File: config.mk
export PLATFORM = asap7
export DESIGN_NAME = jk_seq_driver
export DESIGN_NICKNAME = d
export VERILOG_FILES = /design/src/rtl/jk_seq_driver.sv
export SDC_FILE = /design/constraint.sdc
export NUM_CORES = 1
export LEC_CHECK = 0
export ABC_AREA = 1
export ABC_CLOCK_PERIOD_IN_PS = 214
export BUFFER_PORTS_ARGS = -buffer_cell BUFx2_ASAP7_75t_R
export CAP_MARGIN = 10
export CORE_ASPECT_RATIO = 1.2
export CORE_UTILIZATION = 50
export CORNER = BC
export DETAILED_ROUTE_END_ITERATION = 8
export PLACE_DENSITY = 0.81
export REMOVE_ABC_BUFFERS = 1
export SYNTH_ARGS = -nofsm -noshare
export SYNTH_HDL_FRONTEND = slang
export SYNTH_SLANG_ARGS = --single-unit
File: constraint.sdc
# times in ps, capacitances in fF
create_clock -name clk -period 214 [get_ports clk]
set_clock_uncertainty 10 [all_clocks]
set_input_delay 32.1 -clock clk [delete_from_list [all_inputs] [get_ports clk]]
set_output_delay 32.1 -clock clk [all_outputs]
set_load 1 [all_outputs]
File: src/rtl/jk_seq_driver.sv
// jk_seq_driver: J/K sequencer for an external modulo-MODULUS up/down JK bank; `GRAY_SEQ_EN selects a Gray-coded sequence
module jk_seq_driver #(
  parameter int WIDTH = 4,
  parameter int MODULUS = 10
) (
  input  logic             clk,
  input  logic             rst,
  input  logic             en,
  input  logic             up,
  input  logic             load,
  input  logic [WIDTH-1:0] load_val,
  input  logic [WIDTH-1:0] q_fb,
  output logic [WIDTH-1:0] j,
  output logic [WIDTH-1:0] k,
  output logic [WIDTH-1:0] exp_q,
  output logic             tc,
  output logic             err
);
  typedef enum logic [1:0] {IDLE, RUN, ERR} state_t;
  localparam logic [WIDTH-1:0] LAST = WIDTH'(MODULUS - 1);
  state_t state;
  logic [WIDTH-1:0] cur, lidx, ltgt, nidx, tgt;
  logic step, mismatch, drive, upd;
`ifdef GRAY_SEQ_EN
  logic [WIDTH-1:0] idx;
  function automatic logic [WIDTH-1:0] g2b(input logic [WIDTH-1:0] g);
    logic [WIDTH-1:0] b;
    b[WIDTH-1] = g[WIDTH-1];
    for (int i = WIDTH - 2; i >= 0; i--) b[i] = b[i+1] ^ g[i];
    return b;
  endfunction
  assign cur  = idx;
  assign lidx = g2b(load_val);
  assign tgt  = nidx ^ (nidx >> 1);
`else
  assign cur  = exp_q;
  assign lidx = load_val;
  assign tgt  = nidx;
`endif
  // next index selection, mismatch detection and JK excitation toward the target
  always_comb begin
    step     = state == RUN && en && !load;
    mismatch = state == RUN && !load && q_fb != exp_q;
    drive    = !rst && (load || state == RUN);
    upd      = load || (step && !mismatch);
    ltgt     = int'(lidx) >= MODULUS ? '0 : lidx;
    nidx     = load ? ltgt
             : step ? (up ? (cur == LAST ? '0 : cur + 1'b1) : (cur == '0 ? LAST : cur - 1'b1))
             : cur;
    j        = drive ? tgt & ~q_fb : '0;
    k        = drive ? ~tgt & q_fb : '0;
    tc       = step && (up ? cur == LAST : cur == '0);
  end
  // control FSM with the registered bank model and sticky error flag
  always_ff @(posedge clk or posedge rst) begin
    if (rst) begin
      state <= IDLE;
      exp_q <= '0;
      err   <= 1'b0;
    end else if (load) begin
      state <= RUN;
      exp_q <= tgt;
      err   <= 1'b0;
    end else if (mismatch) begin
      state <= ERR;
      err   <= 1'b1;
    end else if (step) begin
      exp_q <= tgt;
    end
  end
`ifdef GRAY_SEQ_EN
  // binary index behind the Gray-coded model, advanced alongside exp_q
  always_ff @(posedge clk or posedge rst) begin
    if (rst) idx <= '0;
    else if (upd) idx <= nidx;
  end
`endif
endmodule

==> results of run 1 <==
==> cell usage after synthesis <==
cell type    count
BUFx3            1
NAND2x2          4
AOI21x1         11
NOR2x2           1
INVx4            1
BUFx6f           3
OR4x1            1
AND3x1           3
NOR2x1          10
NAND3x1          1
NOR3x1           2
INVx2            6
AO21x1           2
NAND2x1         15
BUFx2            1
AND4x2           1
BUFx4f           1
OA21x2           4
XNOR2x1          4
DFFASRHQNx1      6
INVx3            1
AND2x2           5
TIEHIx1          1
XOR2x2           1
OR2x2            3
OAI21x1         10
INVx1            9
==> flip-flops by register name (all words and copies together), names as in the netlist <==
signal  flops
exp_q       4
state       2
==> worst max-delay path by stage <==
stage          cells after the start    to  startpoint  slack, ps
2_1_floorplan                      7  k[3]    exp_q[2]         10
3_3_place_gp                       8  k[1]    exp_q[1]          9
3_5_place_dp                       7  k[1]    exp_q[0]          8
4_1_cts                            8  k[1]    exp_q[1]        -18
5_1_grt                            8  k[3]    exp_q[2]        -24
6_report                           8  k[1]    exp_q[1]        -18
==> cell type report <==
class | instances | area, um2
Multi-Input combinational cell | 78 | 8.50
Fill cell | 114 | 5.45
Timing Repair Buffer | 51 | 4.26
Sequential cell | 6 | 2.27
Tap cell | 38 | 1.11
Inverter | 17 | 0.919
Tie cell | 6 | 0.262
Clock buffer | 3 | 0.219
==> per-stage QoR <==
step	setup WS, ps	power, W	util	hold slack (ps)	cell area (um2)
global route	-23.9	0.000587	0.763	8.25	17.5
floorplan	10.0	0.000371	-	17.4	11.9
finish	-18.4	0.000567	0.763	8.33	17.5
CTS	-18.1	0.000546	0.743	7.86	17.1
detailed placement	8.12	0.000467	0.685	38.6	15.8
global placement	8.79	0.000460	0.685	38.0	15.8
==> worst min-delay path, stage by stage <==
cell and delay (ps):
BUFx2 11, INVx1 7, BUFx3 17
==> logic make-up (layout without fill, tap and decap cells) <==
kind of cell	after synthesis	after routing
compound gates	27	27
flops	6	6
buf+inv	23	71
simple gates	46	46
other cells	1	6
xor+xnor	5	5
==> what timing repair did <==
| item | in CTS | in global routing |
|---|---|---|
| setup endpoints to repair | 8 | 12 |
| gates resized for setup | 9 | 2 |
| pin swaps | 4 | 7 |
| setup buffers | 11 | 5 |
==> routing by layer <==
metal / GRT usage / wire length, um
M2: 0.136 / 90
M3: 0.158 / 153
M4: 0.0235 / 18
M5: 0.0435 / 22
M6: 0 / 0
M7: 0 / 0
==> power by group <==
group	internal, W	total [W]	switching (W)
sequential	0.0000685	0.0000919	0.0000234
combinational	0.000209	0.000442	0.000232
clock	0.0000186	0.0000335	0.0000149
==> results.toml, run 1 <==
[timing]
setup_repair_after_global_routing_missed_its_margin = "yes"
report.final.slew_viol_count = 0
fin_tns_setup_ps = -93.9
timing.fmax_mhz = 4300
timing.slew.headroom = 0.871
setup_viol_count_final = 7
timing.final.hold_violations = 0
setup_ws_ps = -18.4
period_minus_slack_ps = 232
timing.final.crit_share = 1.09
worst-slew-pin-transition_ps = 41.2

[finish]
layout.cells.most_common = "BUFx3"
layout.cells.most_common_list = "32 x BUFx3, 21 x BUFx2, 15 x NAND2x1"
antennaDiodeCount = 0
finalNetCount = 176
final_cell_count_no_fill = 199
drive_above_1_share = 0.516
area_growth_syn_to_layout_pct = 41.4

[placement]
portBuffers = 26
placed_cells = 180
detailed_place_hpwl_um = 227
place_congestion = 0.505

[power]
cellLeakagePower_nw = 10.9
powerDensity_mw_per_mm2 = 32300
power.ir.vdd_worst_mv = 11.4

[yosys]
main_combinational_cell_family_by_area_after_synthesis = "simple AND/OR/NAND/NOR gates"
yosys_warnings = 1
post_synth_xor_area_fraction = 0.0693
postSynthAreaPerCell_um2 = 0.115
yosysSeqAreaShare = 0.183
syn_inst = 108
synth_compound_area_frac = 0.244
synth-seq-cells = 6
synth_top_area_frac = 0.183
synthTopCellsByArea = "DFFASRHQNx1 18%, NAND2x1 11%, AOI21x1 10%, OAI21x1 9.4%, NOR2x1 7.1%"
post_synthesis_share_of_cell_area_spent_on_full_adders_half_adders_and_majority_gates = 0
synth_area_um2 = 12.4
synthSimpleGateAreaFrac = 0.369
cell_accounting_for_the_most_synthesized_area = "DFFASRHQNx1"
ys_types = 27

[grt]
via_count_of_the_first_global_routing_pass = 1099
gr-total-overflow = 0
grt_start_max_net_pins = 9
groute.usage.overall = 0.0746
first_pass_grt_wire_length_um = 460

[clocking]
clk_pin_slew_worst_paths_ps = 10
htree_num_levels = 1
cts-root-buf = "BUFx2"
clock-sinks = 6
clkLatencyLatePin_ps = 27
tritoncts.num_buffers = 3
clk_path_buf_depth = 2
cts_hold_buf = 0
tritoncts = "built"

[worst_setup_path]
worst-path-max-fanout = 5
crit_path_cells = "BUFx6f, NAND2x2, INVx2, OR2x2, OA21x2, AOI21x1, AND2x2, BUFx3"
worstSetupStartpointType = "register"
critical-path-max-stage-delay_ps = 41
cp_slowest_cell = "DFFASRHQNx1"
cp_data_required_time_ps = 172
crit-reg2reg-launch = "exp_q[2]"
cp_data_arrival_time_ps = 190
worstSetupPathType = "register to output port"
r2r_setup_slack_ps = 5
crit_family = "simple AND/OR/NAND/NOR gates"
crit_path_end_kind = "output port"
end_of_the_worst_register_to_register_path = "exp_q[2]"
r2r_cells = 9
worst-path-buf-inv = 3

[floorplan]
floorplan.initialDensity = 0.540
die_x_um = 6.55
die_y_um = 7.46
core.rowCount = 19
die-area_um2 = 48.8
top_level_ports = 27
design.core.area_um2 = 23.0

[route]
drt_first_pass_iters = 2
drt_first_iter_violations = 6
post-route-drc-count = 0
route.detailed.vias_per_inst = 5.58
routed_vias = 1110
post_drt_wl_per_cell_um = 1.43
drt.antenna.violating_nets = 0
postRouteWirelength_um = 285

[flow_run]
cap_viol_max_count = 0

[run_status]
outcome = "complete, but fails checks"
failing_checks = "setup timing"

[min_path]
holdCritPathClass = "input pin to asynchronous set/reset pin"
Note: power is estimated with default switching activity, not from simulation.
==> inputs of run 2 (changes only) <==
- SKIP_CTS_REPAIR_TIMING: not set -> 1
==> results.toml, run 2 (same netlist as run 1, synthesis figures left out) <==
[run_status]
outcome = "complete, but fails checks"
failing_checks = "setup timing"

[floorplan]
core.rowCount = 19
top_level_ports = 27
floorplan.initialDensity = 0.540
die-area_um2 = 48.8
die_y_um = 7.46
design.core.area_um2 = 23.0
die_x_um = 6.55

[timing]
worst-slew-pin-transition_ps = 43.7
timing.slew.headroom = 0.863
setup_viol_count_final = 7
timing.fmax_mhz = 4280
timing.final.hold_violations = 0
setup_repair_after_global_routing_missed_its_margin = "yes"
timing.final.crit_share = 1.09
report.final.slew_viol_count = 0
period_minus_slack_ps = 234
setup_ws_ps = -19.9

[route]
drt.antenna.violating_nets = 0
drt_first_pass_iters = 4
routed_vias = 1034
drt_first_iter_violations = 2
route.detailed.vias_per_inst = 5.36
post-route-drc-count = 0
postRouteWirelength_um = 274
post_drt_wl_per_cell_um = 1.42

[placement]
place_congestion = 0.505
detailed_place_hpwl_um = 227
post_dp_cell_area_um2 = 15.8
portBuffers = 26
placed_cells = 180

[finish]
largest_register = "exp_q"
drive_above_1_share = 0.503
area_growth_syn_to_layout_pct = 37.1
antennaDiodeCount = 0
finalNetCount = 170
layout.cells.most_common_list = "26 x BUFx3, 21 x BUFx2, 15 x NAND2x1"
multi_input_comb_area_um2 = 8.50
fillCellCount = 122
biggestRegsByFlops = "exp_q: 4 flops, state: 2 flops"
design_area_um2 = 17.0
ff_latch_area_um2 = 2.27
final_cell_count_no_fill = 193
layout.cells.most_common = "BUFx3"
largest_register_ffs = 4

[worst_setup_path]
crit_family = "flip-flops"
critical-path-max-stage-delay_ps = 54
crit-reg2reg-launch = "exp_q[0]"
setup.worst_path.start = "exp_q[2]"
cp_data_required_time_ps = 172
worst-path-buf-inv = 2
critical-path-top-cell-by-count = "AOI21x1"
worstSetupStartpointType = "register"
cp_data_arrival_time_ps = 192
crit_path_end_kind = "output port"
cp_slowest_cell = "DFFASRHQNx1"
worst-path-max-fanout = 6
worstSetupPathType = "register to output port"
crit_path_cells = "INVx4, NOR2x1, AOI21x1, OAI21x1, NAND2x1, AOI21x1, AND2x2, BUFx3"

[power]
powerDensity_mw_per_mm2 = 31900
power.ir.vdd_worst_mv = 11.5
power.share.switching = 0.487
p_seq_frac = 0.172
cellLeakagePower_nw = 10.2
comb_power_share = 0.766
power.internal_w = 0.000279
p_sw_w = 0.000264
power.total_w = 0.000543
share_of_total_power_in_the_clock_network = 0.062

[min_path]
holdCritPathClass = "input pin to asynchronous set/reset pin"

[clocking]
clock-sinks = 6
clkLatencyLatePin_ps = 27
htree_num_levels = 1
clk_pin_slew_worst_paths_ps = 10
tritoncts = "built"
cts-root-buf = "BUFx2"
clk_path_buf_depth = 2
tritoncts.num_buffers = 3

[grt]
grt_start_max_net_pins = 9
via_count_of_the_first_global_routing_pass = 1029
gr-total-overflow = 0
groute.usage.overall = 0.0703
first_pass_grt_wire_length_um = 433

[flow_run]
cap_viol_max_count = 0
## run 2: cell count changes in the layout (fill, tap and decap cells not counted)
cell,before,now
INVx1,9,8
INVx3,2,1
INVx2,5,7
BUFx3,32,26
## run 2: worst register-to-register path, stage delays in order, from the launching register on
cell and delay [ps]:
DFFASRHQNx1 52, BUFx3 20, BUFx3 14, XNOR2x1 16, NOR2x1 12, NAND2x2 12, NAND2x2 13, NAND2x2 22
NAND2x1 13, OAI21x1 7
## run 2: per-layer routing
layer | routed length [um] | share of wire | GRT usage
M7 | 0 | 0 | 0
M6 | 0 | 0 | 0
M5 | 21 | 0.077 | 0.0443
M4 | 23 | 0.084 | 0.0270
M3 | 146 | 0.53 | 0.146
M2 | 82 | 0.30 | 0.125
## run 2: final timing paths
kind | cells past startpoint | end | slack (ps)
max | 8 | k[3] | -20
min | 3 | state[0] | 8
max reg2reg | 9 | exp_q[1] | 10
min reg2reg | 2 | state[0] | 47
max in group asynchronous | 3 | exp_q[0] | 172
min in group clk | 2 | state[1] | 9
## run 2: layout make-up
type                            instances  area share
Sequential cell                         6       0.134
Multi-Input combinational cell         78       0.500
Clock buffer                            3      0.0129
Inverter                               17      0.0540
Tie cell                                6      0.0154
Timing Repair Buffer                   45       0.219
Tap cell                               38      0.0651
## run 2: power groups by stage
stage,Sequential (W),Clock (W),Combinational [W]
2_1_floorplan,0.000113,0,0.000257
3_3_place_gp,0.0000921,0,0.000368
3_5_place_dp,0.0000930,0,0.000374
4_1_cts,0.0000923,0.0000340,0.000375
5_1_grt,0.0000946,0.0000359,0.000432
6_report,0.0000935,0.0000339,0.000416
## run 2: through the flow
| stage | hold WS [ps] | worst slack, ps | setup TNS (ps) | utilization |
|---|---|---|---|---|
| final | 8.45 | -19.9 | -95.3 | 0.740 |
| after global routing | 7.73 | -26.5 | -143 | 0.740 |
| after CTS | 7.86 | -21.5 | -115 | 0.695 |
| after detailed placement | 38.6 | 8.12 | 0 | 0.685 |
| after global placement | 38.0 | 8.79 | 0 | 0.685 |
| after floorplan | 17.4 | 10.0 | 0 | - |
==> inputs of run 3 (changes only) <==
- ABC_AREA: 1 -> not set
- PLACE_DENSITY: 0.81 -> 0.82
==> results.toml, run 3 <==
[worst_setup_path]
cp_data_required_time_ps = 172
r2r_cells = 6
cp_data_arrival_time_ps = 199
end_of_the_worst_register_to_register_path = "exp_q[0]"
setup.worst_path.start = "state[1]"
worstSetupPathType = "register to output port"
crit-reg2reg-launch = "exp_q[0]"
r2r_setup_slack_ps = 3
worst-path-max-fanout = 6
worstSetupStartpointType = "register"
crit_path_end_kind = "output port"

[power]
power.ir.vdd_worst_mv = 5.75
powerDensity_mw_per_mm2 = 20600
p_sw_w = 0.000146
cellLeakagePower_nw = 9.85
share_of_total_power_in_the_clock_network = 0.099
comb_power_share = 0.694
p_seq_frac = 0.207
power.internal_w = 0.000198
power.share.switching = 0.424

[finish]
drive_above_1_share = 0.486
layout.cells.most_common_list = "23 x BUFx3, 20 x BUFx2, 8 x INVx1, 8 x AO21x1"
largest_register = "exp_q"
largest_register_ffs = 4
fillCellCount = 134
layout.cells.most_common = "BUFx3"
finalNetCount = 161
area_growth_syn_to_layout_pct = 40.0
final_core_util = 0.737
biggestRegsByFlops = "exp_q: 4 flops, state: 2 flops"
antennaDiodeCount = 0

[yosys]
ys_types = 32
cell_accounting_for_the_most_synthesized_area = "DFFASRHQNx1"
yosys-top-cells-count = "9 x INVx1, 8 x AO21x1, 6 x AND3x1, 6 x DFFASRHQNx1, 6 x NOR2x1"
synth.most_common_cell = "INVx1"
synthTopCellsByArea = "DFFASRHQNx1 19%, AO21x1 5.9%, XOR2x2 5.4%, AOI21x1 4.9%, OAI21x1 4.9%"
yosysSeqAreaShare = 0.190
postSynthAreaPerCell_um2 = 0.120
synth_area_um2 = 12.0
yosys_warnings = 1
synth-seq-cells = 6
dominantRegCellSynth = "DFFASRHQNx1"
asyncSetResetFlopFracSynth = 1.00
synth_top_area_frac = 0.190
syn_inst = 100

[floorplan]
core.rowCount = 19
die_y_um = 7.36
top_level_ports = 27
die-area_um2 = 47.5
design.core.area_um2 = 22.7
die_x_um = 6.46
floorplan.initialDensity = 0.526

[grt]
first_pass_grt_wire_length_um = 474
globalRoutem4Util = 0.0222
groute.usage.overall = 0.0793
grt_start_max_net_pins = 14
gr-total-overflow = 0
via_count_of_the_first_global_routing_pass = 1076
grt_use_m2 = 0.141
grt_use_m3 = 0.196
busiest_layer = "M3"

[timing]
timing.final.crit_share = 1.13
setup_repair_after_global_routing_missed_its_margin = "yes"
setup_ws_ps = -26.8
timing.slew.headroom = 0.865
fin_tns_setup_ps = -190
worst-slew-pin-transition_ps = 43.4
report.final.slew_viol_count = 0
timing.fmax_mhz = 4150
period_minus_slack_ps = 241
timing.final.hold_violations = 0
setup_viol_count_final = 9

[route]
drt_first_iter_violations = 12
post_drt_wl_per_cell_um = 1.60
drt_first_pass_iters = 3
post-route-drc-count = 0
postRouteWirelength_um = 295
drt.antenna.violating_nets = 0
routed_vias = 1100
route.detailed.vias_per_inst = 5.98

[clocking]
cts-root-buf = "BUFx2"
clk_pin_slew_worst_paths_ps = 10
clock-sinks = 6
tritoncts = "built"
clk_path_buf_depth = 2
htree_num_levels = 1
tritoncts.num_buffers = 3
clkLatencyLatePin_ps = 26

[run_status]
failing_checks = "setup timing"
outcome = "complete, but fails checks"

[flow_run]
cap_viol_max_count = 0

[placement]
place_congestion = 0.492
portBuffers = 26
detailed_place_hpwl_um = 252

[min_path]
holdCritPathClass = "input pin to asynchronous set/reset pin"
run 3: cell count changes in the layout (fill, tap and decap cells not counted), moves of 5 or more:
cell     before  now
OAI21x1      10    5
AOI21x1      11    5
OR3x1         0    5
NAND2x1      15    3
AO21x1        0    8
AND4x1        0    5
run 3: power groups by stage:
stage                     combinational, W  clock [W]  sequential (W)
final                             0.000239  0.0000340       0.0000713
after global routing              0.000248  0.0000356       0.0000719
after CTS                         0.000225  0.0000339       0.0000714
after detailed placement          0.000224          0       0.0000723
after global placement            0.000220          0       0.0000714
after floorplan                   0.000132          0       0.0000849
run 3: cell type report:
type / instances / area (um2) / area share
sequential: 6 / 2.27 / 0.136
clock buffer: 3 / 0.219 / 0.0131
tap: 38 / 1.11 / 0.0662
multi-input combinational: 73 / 8.22 / 0.491
inverter: 13 / 0.671 / 0.0401
tie: 6 / 0.262 / 0.0157
timing repair buffer: 45 / 3.98 / 0.238
run 3: worst max path at each step:
stage,to,slack [ps],depth (start not counted)
after global routing,k[0],-31,7
final,k[0],-27,7
after global placement,k[0],2,7
after CTS,k[1],-30,7
after floorplan,k[1],-11,5
after detailed placement,k[1],-0.5,7
run 3: critical path: stages, from the launching register on:
cell and delay [ps]:
DFFASRHQNx1 50, INVx4 6, OR4x1 32, BUFx6f 19, XNOR2x2 19, OAI21x1 12
AND3x1 19, BUFx3 13
run 3: logic make-up (layout without fill, tap and decap cells):
logic type / count (synthesis) / in the layout / synth area share
and+or+nand+nor: 35 / 35 / 0.287
AOI/OAI and AO/OA: 33 / 33 / 0.334
buffers and inverters: 20 / 61 / 0.118
DFF: 6 / 6 / 0.190
xor gates and xnor gates: 5 / 5 / 0.0671
other: 1 / 6 / 0.00366
run 3: metrics by stage:
step           total power (W)  setup slack [ps]  hold slack, ps  cell area, um2  cells
2_1_floorplan         0.000217             -10.6            17.4            11.4     98
3_3_place_gp          0.000292              2.22            34.4            15.9    177
3_5_place_dp          0.000296            -0.465            33.9            15.9    177
4_1_cts               0.000330             -29.8            4.38            16.1    180
5_1_grt               0.000356             -31.2            5.42            16.7    184
6_report              0.000344             -26.8            4.39            16.7    184
run 3: routing by layer:
metal | wire [um] | vias to the layer above
M7 | 0 | -
M6 | 0 | 0
M5 | 7 | 0
M4 | 21 | 15
M3 | 171 | 58
M2 | 94 | 585
M1 | - | 442
